### src/rtl/uart_tx_arbiter.sv
// uart_tx_arbiter: shares one UART TX FIFO write port and the parity-type
// setting among NUM_REQ byte-stream requesters. Grants are round-robin and
// burst-atomic. A parity change waits until the transmit path has drained.
module uart_tx_arbiter #(
    parameter int NUM_REQ   = 4,
    parameter int DATA_W    = 8,
    parameter int MAX_BURST = 16
) (
    input  logic                      clk,
    input  logic                      rst_n,
    input  logic [NUM_REQ-1:0]        i_req_valid,
    input  logic [NUM_REQ*DATA_W-1:0] i_req_data,
    input  logic [NUM_REQ-1:0]        i_req_last,
    input  logic [NUM_REQ*2-1:0]      i_req_parity,
    output logic [NUM_REQ-1:0]        o_req_ready,
    input  logic                      i_full,
    input  logic                      i_tx_idle,
    output logic                      o_wr_en,
    output logic [DATA_W-1:0]         o_data_out,
    output logic [1:0]                o_parity_type,
    output logic [NUM_REQ-1:0]        o_grant,
    output logic                      o_busy
);

    localparam int IDX_W = (NUM_REQ > 1) ? $clog2(NUM_REQ) : 1;
    localparam int CNT_W = $clog2(MAX_BURST);

    typedef enum logic [1:0] {
        IDLE,
        DRAIN,
        XFER
    } state_t;

    state_t             state_q, state_d;
    logic [NUM_REQ-1:0] grant_q, grant_d;
    logic [IDX_W-1:0]   widx_q, widx_d;
    logic [IDX_W-1:0]   rr_q, rr_d;
    logic [CNT_W-1:0]   cnt_q, cnt_d;
    logic [1:0]         want_par_q, want_par_d;
    logic [1:0]         par_q, par_d;

    logic               win_found;
    logic [IDX_W-1:0]   win_idx;
    logic [IDX_W-1:0]   scan_idx;
    logic [1:0]         win_par;
    logic               sel_valid;
    logic               sel_last;
    logic [DATA_W-1:0]  sel_data;
    logic               fire;

    // Round-robin winner: first valid requester at or above the pointer, wrapping.
    always_comb begin
        win_found = 1'b0;
        win_idx   = '0;
        scan_idx  = '0;
        for (int unsigned i = 0; i < NUM_REQ; i++) begin
            scan_idx = IDX_W'((32'(rr_q) + i) % NUM_REQ);
            if (!win_found && i_req_valid[scan_idx]) begin
                win_found = 1'b1;
                win_idx   = scan_idx;
            end
        end
    end

    // Lane muxes: parity of the prospective winner, and the granted requester's byte stream.
    always_comb begin
        win_par   = 2'b00;
        sel_valid = 1'b0;
        sel_last  = 1'b0;
        sel_data  = '0;
        for (int unsigned k = 0; k < NUM_REQ; k++) begin
            if (win_idx == IDX_W'(k)) begin
                win_par = i_req_parity[2*k +: 2];
            end
            if (widx_q == IDX_W'(k)) begin
                sel_valid = i_req_valid[k];
                sel_last  = i_req_last[k];
                sel_data  = i_req_data[k*DATA_W +: DATA_W];
            end
        end
    end

    // Next-state and output decode for the IDLE/DRAIN/XFER arbiter FSM.
    always_comb begin
        state_d     = state_q;
        grant_d     = grant_q;
        widx_d      = widx_q;
        rr_d        = rr_q;
        cnt_d       = cnt_q;
        want_par_d  = want_par_q;
        par_d       = par_q;
        o_req_ready = '0;
        o_wr_en     = 1'b0;
        o_busy      = 1'b0;
        fire        = 1'b0;
        o_data_out  = sel_data;

        case (state_q)
            IDLE: begin
                if (win_found) begin
                    grant_d          = '0;
                    grant_d[win_idx] = 1'b1;
                    widx_d           = win_idx;
                    cnt_d            = '0;
                    want_par_d       = win_par;
                    state_d          = (win_par == par_q) ? XFER : DRAIN;
                end
            end
            DRAIN: begin
                o_busy = 1'b1;
                if (i_tx_idle) begin
                    par_d   = want_par_q;
                    state_d = XFER;
                end
            end
            XFER: begin
                o_busy              = 1'b1;
                o_req_ready[widx_q] = !i_full;
                fire                = sel_valid && !i_full;
                o_wr_en             = fire;
                if (fire) begin
                    cnt_d = cnt_q + 1'b1;
                    // Limit compare uses the pre-increment count, so last and limit on the same byte release once.
                    if (sel_last || (cnt_q == CNT_W'(MAX_BURST - 1))) begin
                        state_d = IDLE;
                        grant_d = '0;
                        rr_d    = (widx_q == IDX_W'(NUM_REQ - 1)) ? '0 : widx_q + 1'b1;
                    end
                end
            end
            default: begin
                state_d = IDLE;
                grant_d = '0;
            end
        endcase
    end

    // State register; reset abandons any burst in progress.
    always_ff @(posedge clk or negedge rst_n) begin
        if (!rst_n) begin
            state_q    <= IDLE;
            grant_q    <= '0;
            widx_q     <= '0;
            rr_q       <= '0;
            cnt_q      <= '0;
            want_par_q <= 2'b00;
            par_q      <= 2'b00;
        end else begin
            state_q    <= state_d;
            grant_q    <= grant_d;
            widx_q     <= widx_d;
            rr_q       <= rr_d;
            cnt_q      <= cnt_d;
            want_par_q <= want_par_d;
            par_q      <= par_d;
        end
    end

    assign o_grant       = grant_q;
    assign o_parity_type = par_q;

endmodule

### config.mk
export PLATFORM = ihp-sg13g2
export DESIGN_NAME = uart_tx_arbiter
export DESIGN_NICKNAME = d
export VERILOG_FILES = /design/src/rtl/uart_tx_arbiter.sv
export SDC_FILE = /design/constraint.sdc
export NUM_CORES = 1
export LEC_CHECK = 0
export BUFFER_PORTS_ARGS = -buffer_cell sg13g2_buf_2
export CORE_MARGIN = 30
export CORE_UTILIZATION = 40
export DETAILED_ROUTE_END_ITERATION = 8
export PLACE_DENSITY = 0.8
export SYNTH_ARGS = -nofsm -noshare
export SYNTH_HDL_FRONTEND = slang
export SYNTH_SLANG_ARGS = --single-unit
### constraint.sdc
create_clock -name clk -period 2.5 [get_ports clk]
set_input_delay 0.375 -clock clk [delete_from_list [all_inputs] [get_ports clk]]
set_output_delay 0.375 -clock clk [all_outputs]
set_load 0.01 [all_outputs]
### ihp-sg13g2_excerpts/config.mk
# Excerpt of ihp-sg13g2/config.mk
# A value set with ?= is a default, which the design's own settings replace.
export DONT_USE_CELLS += \
sg13g2_lgcp_1 \
sg13g2_sighold \
sg13g2_slgcp_1 \
sg13g2_dfrbp_2
export IO_PLACER_V ?= Metal2
export IO_PLACER_H ?= Metal3
export MIN_ROUTING_LAYER    ?= Metal2
export MAX_ROUTING_LAYER    ?= Metal5
### ihp-sg13g2_excerpts/tech.lef
# Excerpt of ihp-sg13g2/lef/sg13g2_tech.lef
LAYER Metal1
  TYPE ROUTING ;
  DIRECTION HORIZONTAL ;
  PITCH 0.42 ;
  WIDTH 0.16 ;
END Metal1
LAYER Metal2
  TYPE ROUTING ;
  DIRECTION VERTICAL ;
  PITCH 0.48 ;
  WIDTH 0.20 ;
END Metal2
LAYER Metal3
  TYPE ROUTING ;
  DIRECTION HORIZONTAL ;
  PITCH 0.42 ;
  WIDTH 0.20 ;
END Metal3
LAYER Metal4
  TYPE ROUTING ;
  DIRECTION VERTICAL ;
  PITCH 0.48 ;
  WIDTH 0.20 ;
END Metal4
LAYER Metal5
  TYPE ROUTING ;
  DIRECTION HORIZONTAL ;
  PITCH 0.42 ;
  WIDTH 0.20 ;
END Metal5
# Excerpt of ihp-sg13g2/lef/sg13g2_stdcell.lef
SITE CoreSite
  CLASS CORE ;
  SIZE 0.48 BY 3.78 ;
END CoreSite
### ihp-sg13g2_excerpts/setRC.tcl
# Excerpt of ihp-sg13g2/setRC.tcl
# Resistance in kohm and capacitance in pF, per um of wire. Final timing uses extracted values instead.
set_layer_rc -layer Metal2 -resistance 2.53519E-03 -capacitance 1.69121E-04
set_layer_rc -layer Metal3 -resistance 1.54329E-03 -capacitance 1.82832E-04
set_layer_rc -layer Metal4 -resistance 6.31424E-04 -capacitance 1.66454E-04
set_layer_rc -layer Metal5 -resistance 6.84051E-04 -capacitance 8.57431E-05
set_wire_rc -signal -resistance 2.07259E-03 -capacitance 1.73072E-04
set_wire_rc -clock -resistance 2.48603E-03 -capacitance 1.44812E-04
### ihp-sg13g2_excerpts/cells.lib
/* Parts of the Liberty data used for synthesis and timing (excerpt, values as in the source). It
   holds, for a selection of cell families, the type with the most total area after synthesis. Some
   cells of the worst setup path after layout are included. Delay tables are given for some arcs of
   that path. Of an arc's conditions, only those that set its delay on the path are kept. Everything
   else is left out. */
/* ihp-sg13g2/lib/sg13g2_stdcell_typ_1p20V_25C.lib */
library (sg13g2_stdcell_typ_1p20V_25C) {
  delay_model : table_lookup;
  capacitive_load_unit (1,pf);
  leakage_power_unit : "1pW";
  time_unit : "1ns";
  voltage_unit : "1V";
  nom_temperature : 25;
  nom_voltage : 1.2;
  operating_conditions (sg13g2_stdcell_typ_1p20V_25C) {
    process : 1;
    temperature : 25;
    voltage : 1.2;
  }
  lu_table_template (TIMING_DELAY_7x7ds1) {
    variable_1 : input_net_transition;
    variable_2 : total_output_net_capacitance;
  }
  cell (sg13g2_a21oi_1) {
    area : 9.072;
    cell_leakage_power : 114.477;
    pin (Y) {
      direction : "output";
      function : "!((A1*A2)+B1)";
    }
    pin (A1) {
      direction : "input";
      capacitance : 0.00301392;
    }
    pin (A2) {
      direction : "input";
      capacitance : 0.00304949;
    }
    pin (B1) {
      direction : "input";
      capacitance : 0.00287829;
    }
  }
  cell (sg13g2_buf_2) {
    area : 9.072;
    pin (X) {
      direction : "output";
      function : "A";
      timing () {
        related_pin : "A";
        timing_sense : positive_unate;
        timing_type : combinational;
        cell_fall (TIMING_DELAY_7x7ds1) {
          index_1 ("0.0186, 0.0966, 0.174, 0.3294, 0.6408, 1.263, 2.5074");
          index_2 ("0.001, 0.0468, 0.078, 0.1296, 0.216, 0.36, 0.6");
          values ( \
            "0.0610477, 0.122568, 0.157706, 0.215185, 0.311077, 0.470558, 0.736255", \
            "0.0973287, 0.160149, 0.195372, 0.252816, 0.348678, 0.508213, 0.773823", \
            "0.121182, 0.185907, 0.221283, 0.278717, 0.374545, 0.533945, 0.799671", \
            "0.154834, 0.224317, 0.259635, 0.317004, 0.4127, 0.572011, 0.837483", \
            "0.200369, 0.278554, 0.314848, 0.371552, 0.466412, 0.625818, 0.890958", \
            "0.25536, 0.348347, 0.386094, 0.442896, 0.537948, 0.696205, 0.961124", \
            "0.323575, 0.436744, 0.478766, 0.539276, 0.635419, 0.794093, 1.05872" \
          );
        }
      }
    }
    pin (A) {
      direction : "input";
      capacitance : 0.00261926;
    }
  }
  cell (sg13g2_dfrbpq_1) {
    area : 48.9888;
    cell_leakage_power : 510.516;
    pin (Q) {
      direction : "output";
      function : "IQ";
      timing () {
        related_pin : "CLK";
        timing_sense : non_unate;
        timing_type : rising_edge;
        cell_rise (TIMING_DELAY_7x7ds1) {
          index_1 ("0.0186, 0.0966, 0.174, 0.3294, 0.6408, 1.263, 2.5074");
          index_2 ("0.001, 0.0234, 0.039, 0.0648, 0.108, 0.18, 0.3");
          values ( \
            "0.156312, 0.221556, 0.264872, 0.336742, 0.456284, 0.655461, 0.98727", \
            "0.193883, 0.259702, 0.303134, 0.374646, 0.494267, 0.693571, 1.02603", \
            "0.219552, 0.28525, 0.328671, 0.400172, 0.519756, 0.718981, 1.05283", \
            "0.258003, 0.323679, 0.367198, 0.438686, 0.558207, 0.75734, 1.0894", \
            "0.313349, 0.378983, 0.422406, 0.494019, 0.613563, 0.812697, 1.14462", \
            "0.389671, 0.455303, 0.498808, 0.570266, 0.689911, 0.889149, 1.22102", \
            "0.492522, 0.55849, 0.601935, 0.673454, 0.793027, 0.992345, 1.32417" \
          );
        }
      }
    }
    pin (CLK) {
      direction : "input";
      capacitance : 0.00276968;
    }
    pin (D) {
      direction : "input";
      capacitance : 0.00141962;
    }
    pin (RESET_B) {
      direction : "input";
      capacitance : 0.00508666;
    }
    ff (IQ,IQN) {
      clear : "RESET_B'";
      clocked_on : "CLK";
      next_state : "D";
    }
  }
  cell (sg13g2_mux4_1) {
    area : 38.1024;
    cell_leakage_power : 464.975;
    pin (X) {
      direction : "output";
      function : "(A0*(!S0*!S1))+(A1*(S0*!S1))+(A2*(!S0*S1))+(A3*(S0*S1))";
      timing () {
        related_pin : "S0";
        timing_sense : negative_unate;
        timing_type : combinational;
        when : "(A2 * !A3 * S1)";
        cell_fall (TIMING_DELAY_7x7ds1) {
          index_1 ("0.0186, 0.0966, 0.174, 0.3294, 0.6408, 1.263, 2.5074");
          index_2 ("0.001, 0.0234, 0.039, 0.0648, 0.108, 0.18, 0.3");
          values ( \
            "0.194835, 0.275779, 0.316005, 0.376246, 0.473544, 0.633285, 0.898353", \
            "0.234428, 0.315231, 0.355565, 0.416041, 0.513167, 0.672991, 0.938279", \
            "0.259685, 0.3404, 0.380296, 0.440952, 0.538142, 0.697789, 0.963171", \
            "0.296848, 0.377372, 0.417106, 0.477745, 0.574825, 0.734406, 0.999884", \
            "0.352369, 0.433161, 0.472763, 0.533236, 0.630368, 0.789764, 1.05485", \
            "0.432988, 0.514317, 0.554269, 0.61458, 0.711835, 0.871289, 1.13639", \
            "0.545097, 0.628162, 0.66899, 0.729649, 0.827378, 0.987331, 1.25271" \
          );
        }
      }
    }
    pin (A0) {
      direction : "input";
      capacitance : 0.0027824;
    }
    pin (A1) {
      direction : "input";
      capacitance : 0.00275974;
    }
    pin (A2) {
      direction : "input";
      capacitance : 0.00278105;
    }
    pin (A3) {
      direction : "input";
      capacitance : 0.00284281;
    }
    pin (S0) {
      direction : "input";
      capacitance : 0.00824878;
    }
    pin (S1) {
      direction : "input";
      capacitance : 0.00501805;
    }
  }
  cell (sg13g2_nand2_1) {
    area : 7.2576;
    cell_leakage_power : 81.2456;
    pin (Y) {
      direction : "output";
      function : "!(A*B)";
    }
    pin (A) {
      direction : "input";
      capacitance : 0.00288593;
    }
    pin (B) {
      direction : "input";
      capacitance : 0.00297812;
    }
  }
  cell (sg13g2_o21ai_1) {
    area : 9.072;
    cell_leakage_power : 126.64;
    pin (Y) {
      direction : "output";
      function : "!((A1+A2)*B1)";
    }
    pin (A1) {
      direction : "input";
      capacitance : 0.00337155;
    }
    pin (A2) {
      direction : "input";
      capacitance : 0.0033406;
    }
    pin (B1) {
      direction : "input";
      capacitance : 0.00320963;
    }
  }
}
# The excerpt's cells in the synthesized netlist
[synth_cell_usage]
columns = ["lib_cell", "n", "total_area_um2"]
rows = [
  ["dfrbpq_1", 18, 881.8],
  ["mux4_1", 12, 457.2],
  ["o21ai_1", 9, 81.6],
  ["nand2_1", 11, 79.8],
  ["a21oi_1", 8, 72.6],
  ["other types (21)", 56, 576.9],
  ["all cells", 114, 2150.0],
]

# Slew, load and delay along the final worst setup path
# With extracted wires. A load is pins plus wire; the timer also models wire resistance, so a delay can differ from the table's value at that load.
[layout_launch]
path_kind = "flip-flop to output port"
launch_clk_at_ns = 0.1776
[layout_arcs]
columns = ["lib_cell", "pins", "edges", "input_wire_delay_ns", "input_transition_ns", "load_cap_pF", "arc_delay_ns", "out_arrival_ns"]
rows = [
  ["dfrbpq_1", "CLK->Q", "rise->rise", 0.0000, 0.0391, 0.0132, 0.2019, 0.3794],
  ["buf_1", "A->X", "rise->rise", 0.0002, 0.0625, 0.0519, 0.2135, 0.5931],
  ["buf_1", "A->X", "rise->rise", 0.0007, 0.2159, 0.0473, 0.2458, 0.8396],
  ["mux4_1", "S0->X", "rise->fall", 0.0002, 0.1979, 0.0033, 0.2736, 1.1133],
  ["buf_2", "A->X", "fall->fall", 0.0000, 0.0422, 0.0212, 0.0990, 1.2124],
]
[layout_path_end]
t_arrival_ns = 1.2128
t_required_ns = 2.1250
setup_slack_ns = 0.9122

==> impl_metrics.json <==
{
  "status": "completed",
  "swShare": 0.294,
  "startpoint": "widx_q[1]",
  "fp.coreArea_um2": 5240,
  "fanout_violations": 0,
  "grt_pass1_wl_um": 8160,
  "synth_xor_area_frac": 0.0270,
  "metal3_usage": 0.0649,
  "cts-root-buf": "buf_4",
  "yosys_warnings": 1,
  "antenna_cells": 0,
  "synth_compound_area_frac": 0.0894,
  "relSlewSlack": 0.839,
  "power_mw": 1.42,
  "die_h_um": 133,
  "power.leakage_nw": 166,
  "holdWs_ns": 0.291,
  "seqPwrFrac": 0.434,
  "cts_hold_buf": 0,
  "synth-main-ff-cell": "dfrbpq_1",
  "comb_power_share": 0.468,
  "worstPathArrival_ns": 1.21,
  "via_count": 1062,
  "yosys-top-cells-area": "dfrbpq_1 41%, mux4_1 21%, mux2_1 5.9%",
  "yosys-mux-area-fraction": 0.281,
  "wl_per_cell_um": 31.3,
  "multi_input_comb_area_um2": 1170,
  "cts_made_buffers": 5,
  "seq_area_um2": 882,
  "ff2ff_setup_slack_ns": 0.96,
  "start_util": 0.410,
  "drive_gt1_frac": 0.415,
  "grt_use_total": 0.0435,
  "fin_skew_ns": 0.00358,
  "ir_worst_vdd_mv": 2.60,
  "vias_per_cell": 5.50,
  "postCtsSetupBuffers": 0,
  "fin_tns_setup_ns": 0,
  "synth_comb_area_leader": "multiplexers",
  "yosysMostFrequentCell": "dfrbpq_1",
  "worst_r2r_path_depth": 7,
  "grt_pass1_vias": 1080,
  "preCtsSetupSlack_ns": 0.753,
  "fmax_mhz": 630,
  "synthDistinctLibCells": 26,
  "min_path_type": "register to register",
  "cts_tree": "built",
  "rsz0062_at_grt": "false",
  "grt_max_degree": 9,
  "crit_path_end": "o_data_out[1]",
  "placed_cells": 186,
  "cp.required_ns": 2.12,
  "crit_slowest_cell": "mux4_1",
  "cp_cell_sequence": "buf_1 -> buf_1 -> mux4_1 -> buf_2",
  "netlist_top_cells_count": "18 x dfrbpq_1, 12 x mux4_1, 11 x nand2_1, 9 x o21ai_1",
  "fin_nets": 245,
  "criticalPathCategory": "register to output pin",
  "final_hold_viol_count": 0,
  "cpMostUsedCell": "buf_1",
  "fill_cells": 288,
  "die_area_um2": 17800,
  "htree_levels": 2,
  "power.share.clock": 0.098,
  "synth_top_area_frac": 0.410,
  "use_metal4": 0,
  "post-route-util": 0.551,
  "max_cap_viol_count": 0,
  "stdcell_count": 193,
  "power_switching_mw": 0.419,
  "antenna_found_initial": 0,
  "crit_path_max_incr_delay_ns": 0.27,
  "first_pass_iters": 3,
  "drcViolationCount": 0,
  "timing.rr.start": "widx_q[0]",
  "drt-total-wl_um": 6030,
  "postLayoutCellArea_um2": 2880,
  "p_int_mw": 1.01,
  "finalWorstSetupSlack_ns": 0.912,
  "dp_hpwl_um": 5340,
  "busiest_layer": "Metal2",
  "clock_latency_ns": 0.18,
  "reg2reg_to": "o_grant[0]",
  "cp-end-kind": "output pin",
  "cts.sinks": 18,
  "port_buffers": 71,
  "syn-cell-area_um2": 2150,
  "yosys.area.top_type": "dfrbpq_1",
  "cts_buffer_depth": 2,
  "critPathMaxFanout": 7,
  "io_pins": 72,
  "fp.dieW_um": 133,
  "fin_crit_ns": 1.59,
  "synth_nets": 166,
  "placementRows": 19,
  "synth-simple-area-share": 0.147,
  "place_area_um2": 2800,
  "post-route-period-util": 0.635,
  "tightestPinTransition_ns": 0.404,
  "grtUsagemetal2": 0.115,
  "cts_resized": 0,
  "powerDensity_nw_per_um2": 494,
  "syn_area_per_cell_um2": 18.9,
  "place.gp.congestion": 0.646,
  "drtIter0Drc": 40,
  "startpoint_type": "register",
  "ys_ff_latch": 18,
  "cts.clk_slew.worst_paths_ns": 0.04,
  "final_antenna_net_count": 0,
  "area_delta_synth_final_pct": 34.2,
  "setup_viol": 0,
  "synth_cells": 114,
  "nWellTaps": 0,
  "seq_area_frac_synth": 0.410,
  "grt_overflow": 0,
  "slew_violations": 0
}
-- registers in the layout, indices dropped and copies added, names as in the netlist --
name	count
cnt_q	4
o_grant	4
o_parity_type	2
rr_q	2
state_q	2
want_par_q	2
widx_q	2
-- placed cells by master, fill, tap and decap left out, types with 5 or more instances in the layout --
cell,instances
buf_4,5
nor2_1,8
mux2_1,7
buf_1,6
mux4_1,12
a21oi_1,8
o21ai_1,9
nand2b_1,5
dfrbpq_1,18
inv_1,10
nand2_1,11
buf_2,71
-- cells by family (layout without fill, tap and decap cells) --
kind of cell,count (synthesis),count (layout)
and+or+nand+nor,37,37
buffers and inverters,15,94
DFF,18,18
AOI/OAI and AO/OA,20,20
muxes,20,20
xor gates and xnor gates,4,4
-- layout make-up --
class | instances | share of cell area
clock buffer | 5 | 0.0252
clock inverter | 2 | 0.00377
inverter | 10 | 0.0214
multi-input combinational | 81 | 0.406
sequential | 18 | 0.306
timing repair buffer | 77 | 0.238
-- routing by layer --
layer   wire (um)  share of wire
Metal2       3540           0.59
Metal5          0              0
Metal4          7         0.0012
Metal3       2490           0.41
-- power groups by stage --
stage | registers, mW | logic [mW] | clock network (mW)
floorplan | 0.604 | 0.477 | 0
global placement | 0.621 | 0.661 | 0
detailed placement | 0.623 | 0.669 | 0
CTS | 0.619 | 0.673 | 0.144
global route | 0.627 | 0.716 | 0.149
finish | 0.619 | 0.666 | 0.140
-- how the worst min path moves through the flow --
stage / cells past startpoint / to / slack (ns) / startpoint
after floorplan: 2 / cnt_q[2] / 0.28 / cnt_q[2]
after global placement: 2 / o_grant[1] / 0.28 / o_grant[1]
after detailed placement: 2 / o_grant[3] / 0.28 / o_grant[3]
after CTS: 2 / o_grant[3] / 0.29 / o_grant[3]
after global routing: 2 / o_grant[3] / 0.31 / o_grant[3]
final: 2 / o_grant[3] / 0.29 / o_grant[3]
-- worst max-delay path, delay by kind of cell (launching register included) --
kind | cells | cell delay [ns]
buffers and inverters | 3 | 0.56
DFF | 1 | 0.20
muxes | 1 | 0.27
Note: power is estimated with default switching activity, not from simulation.
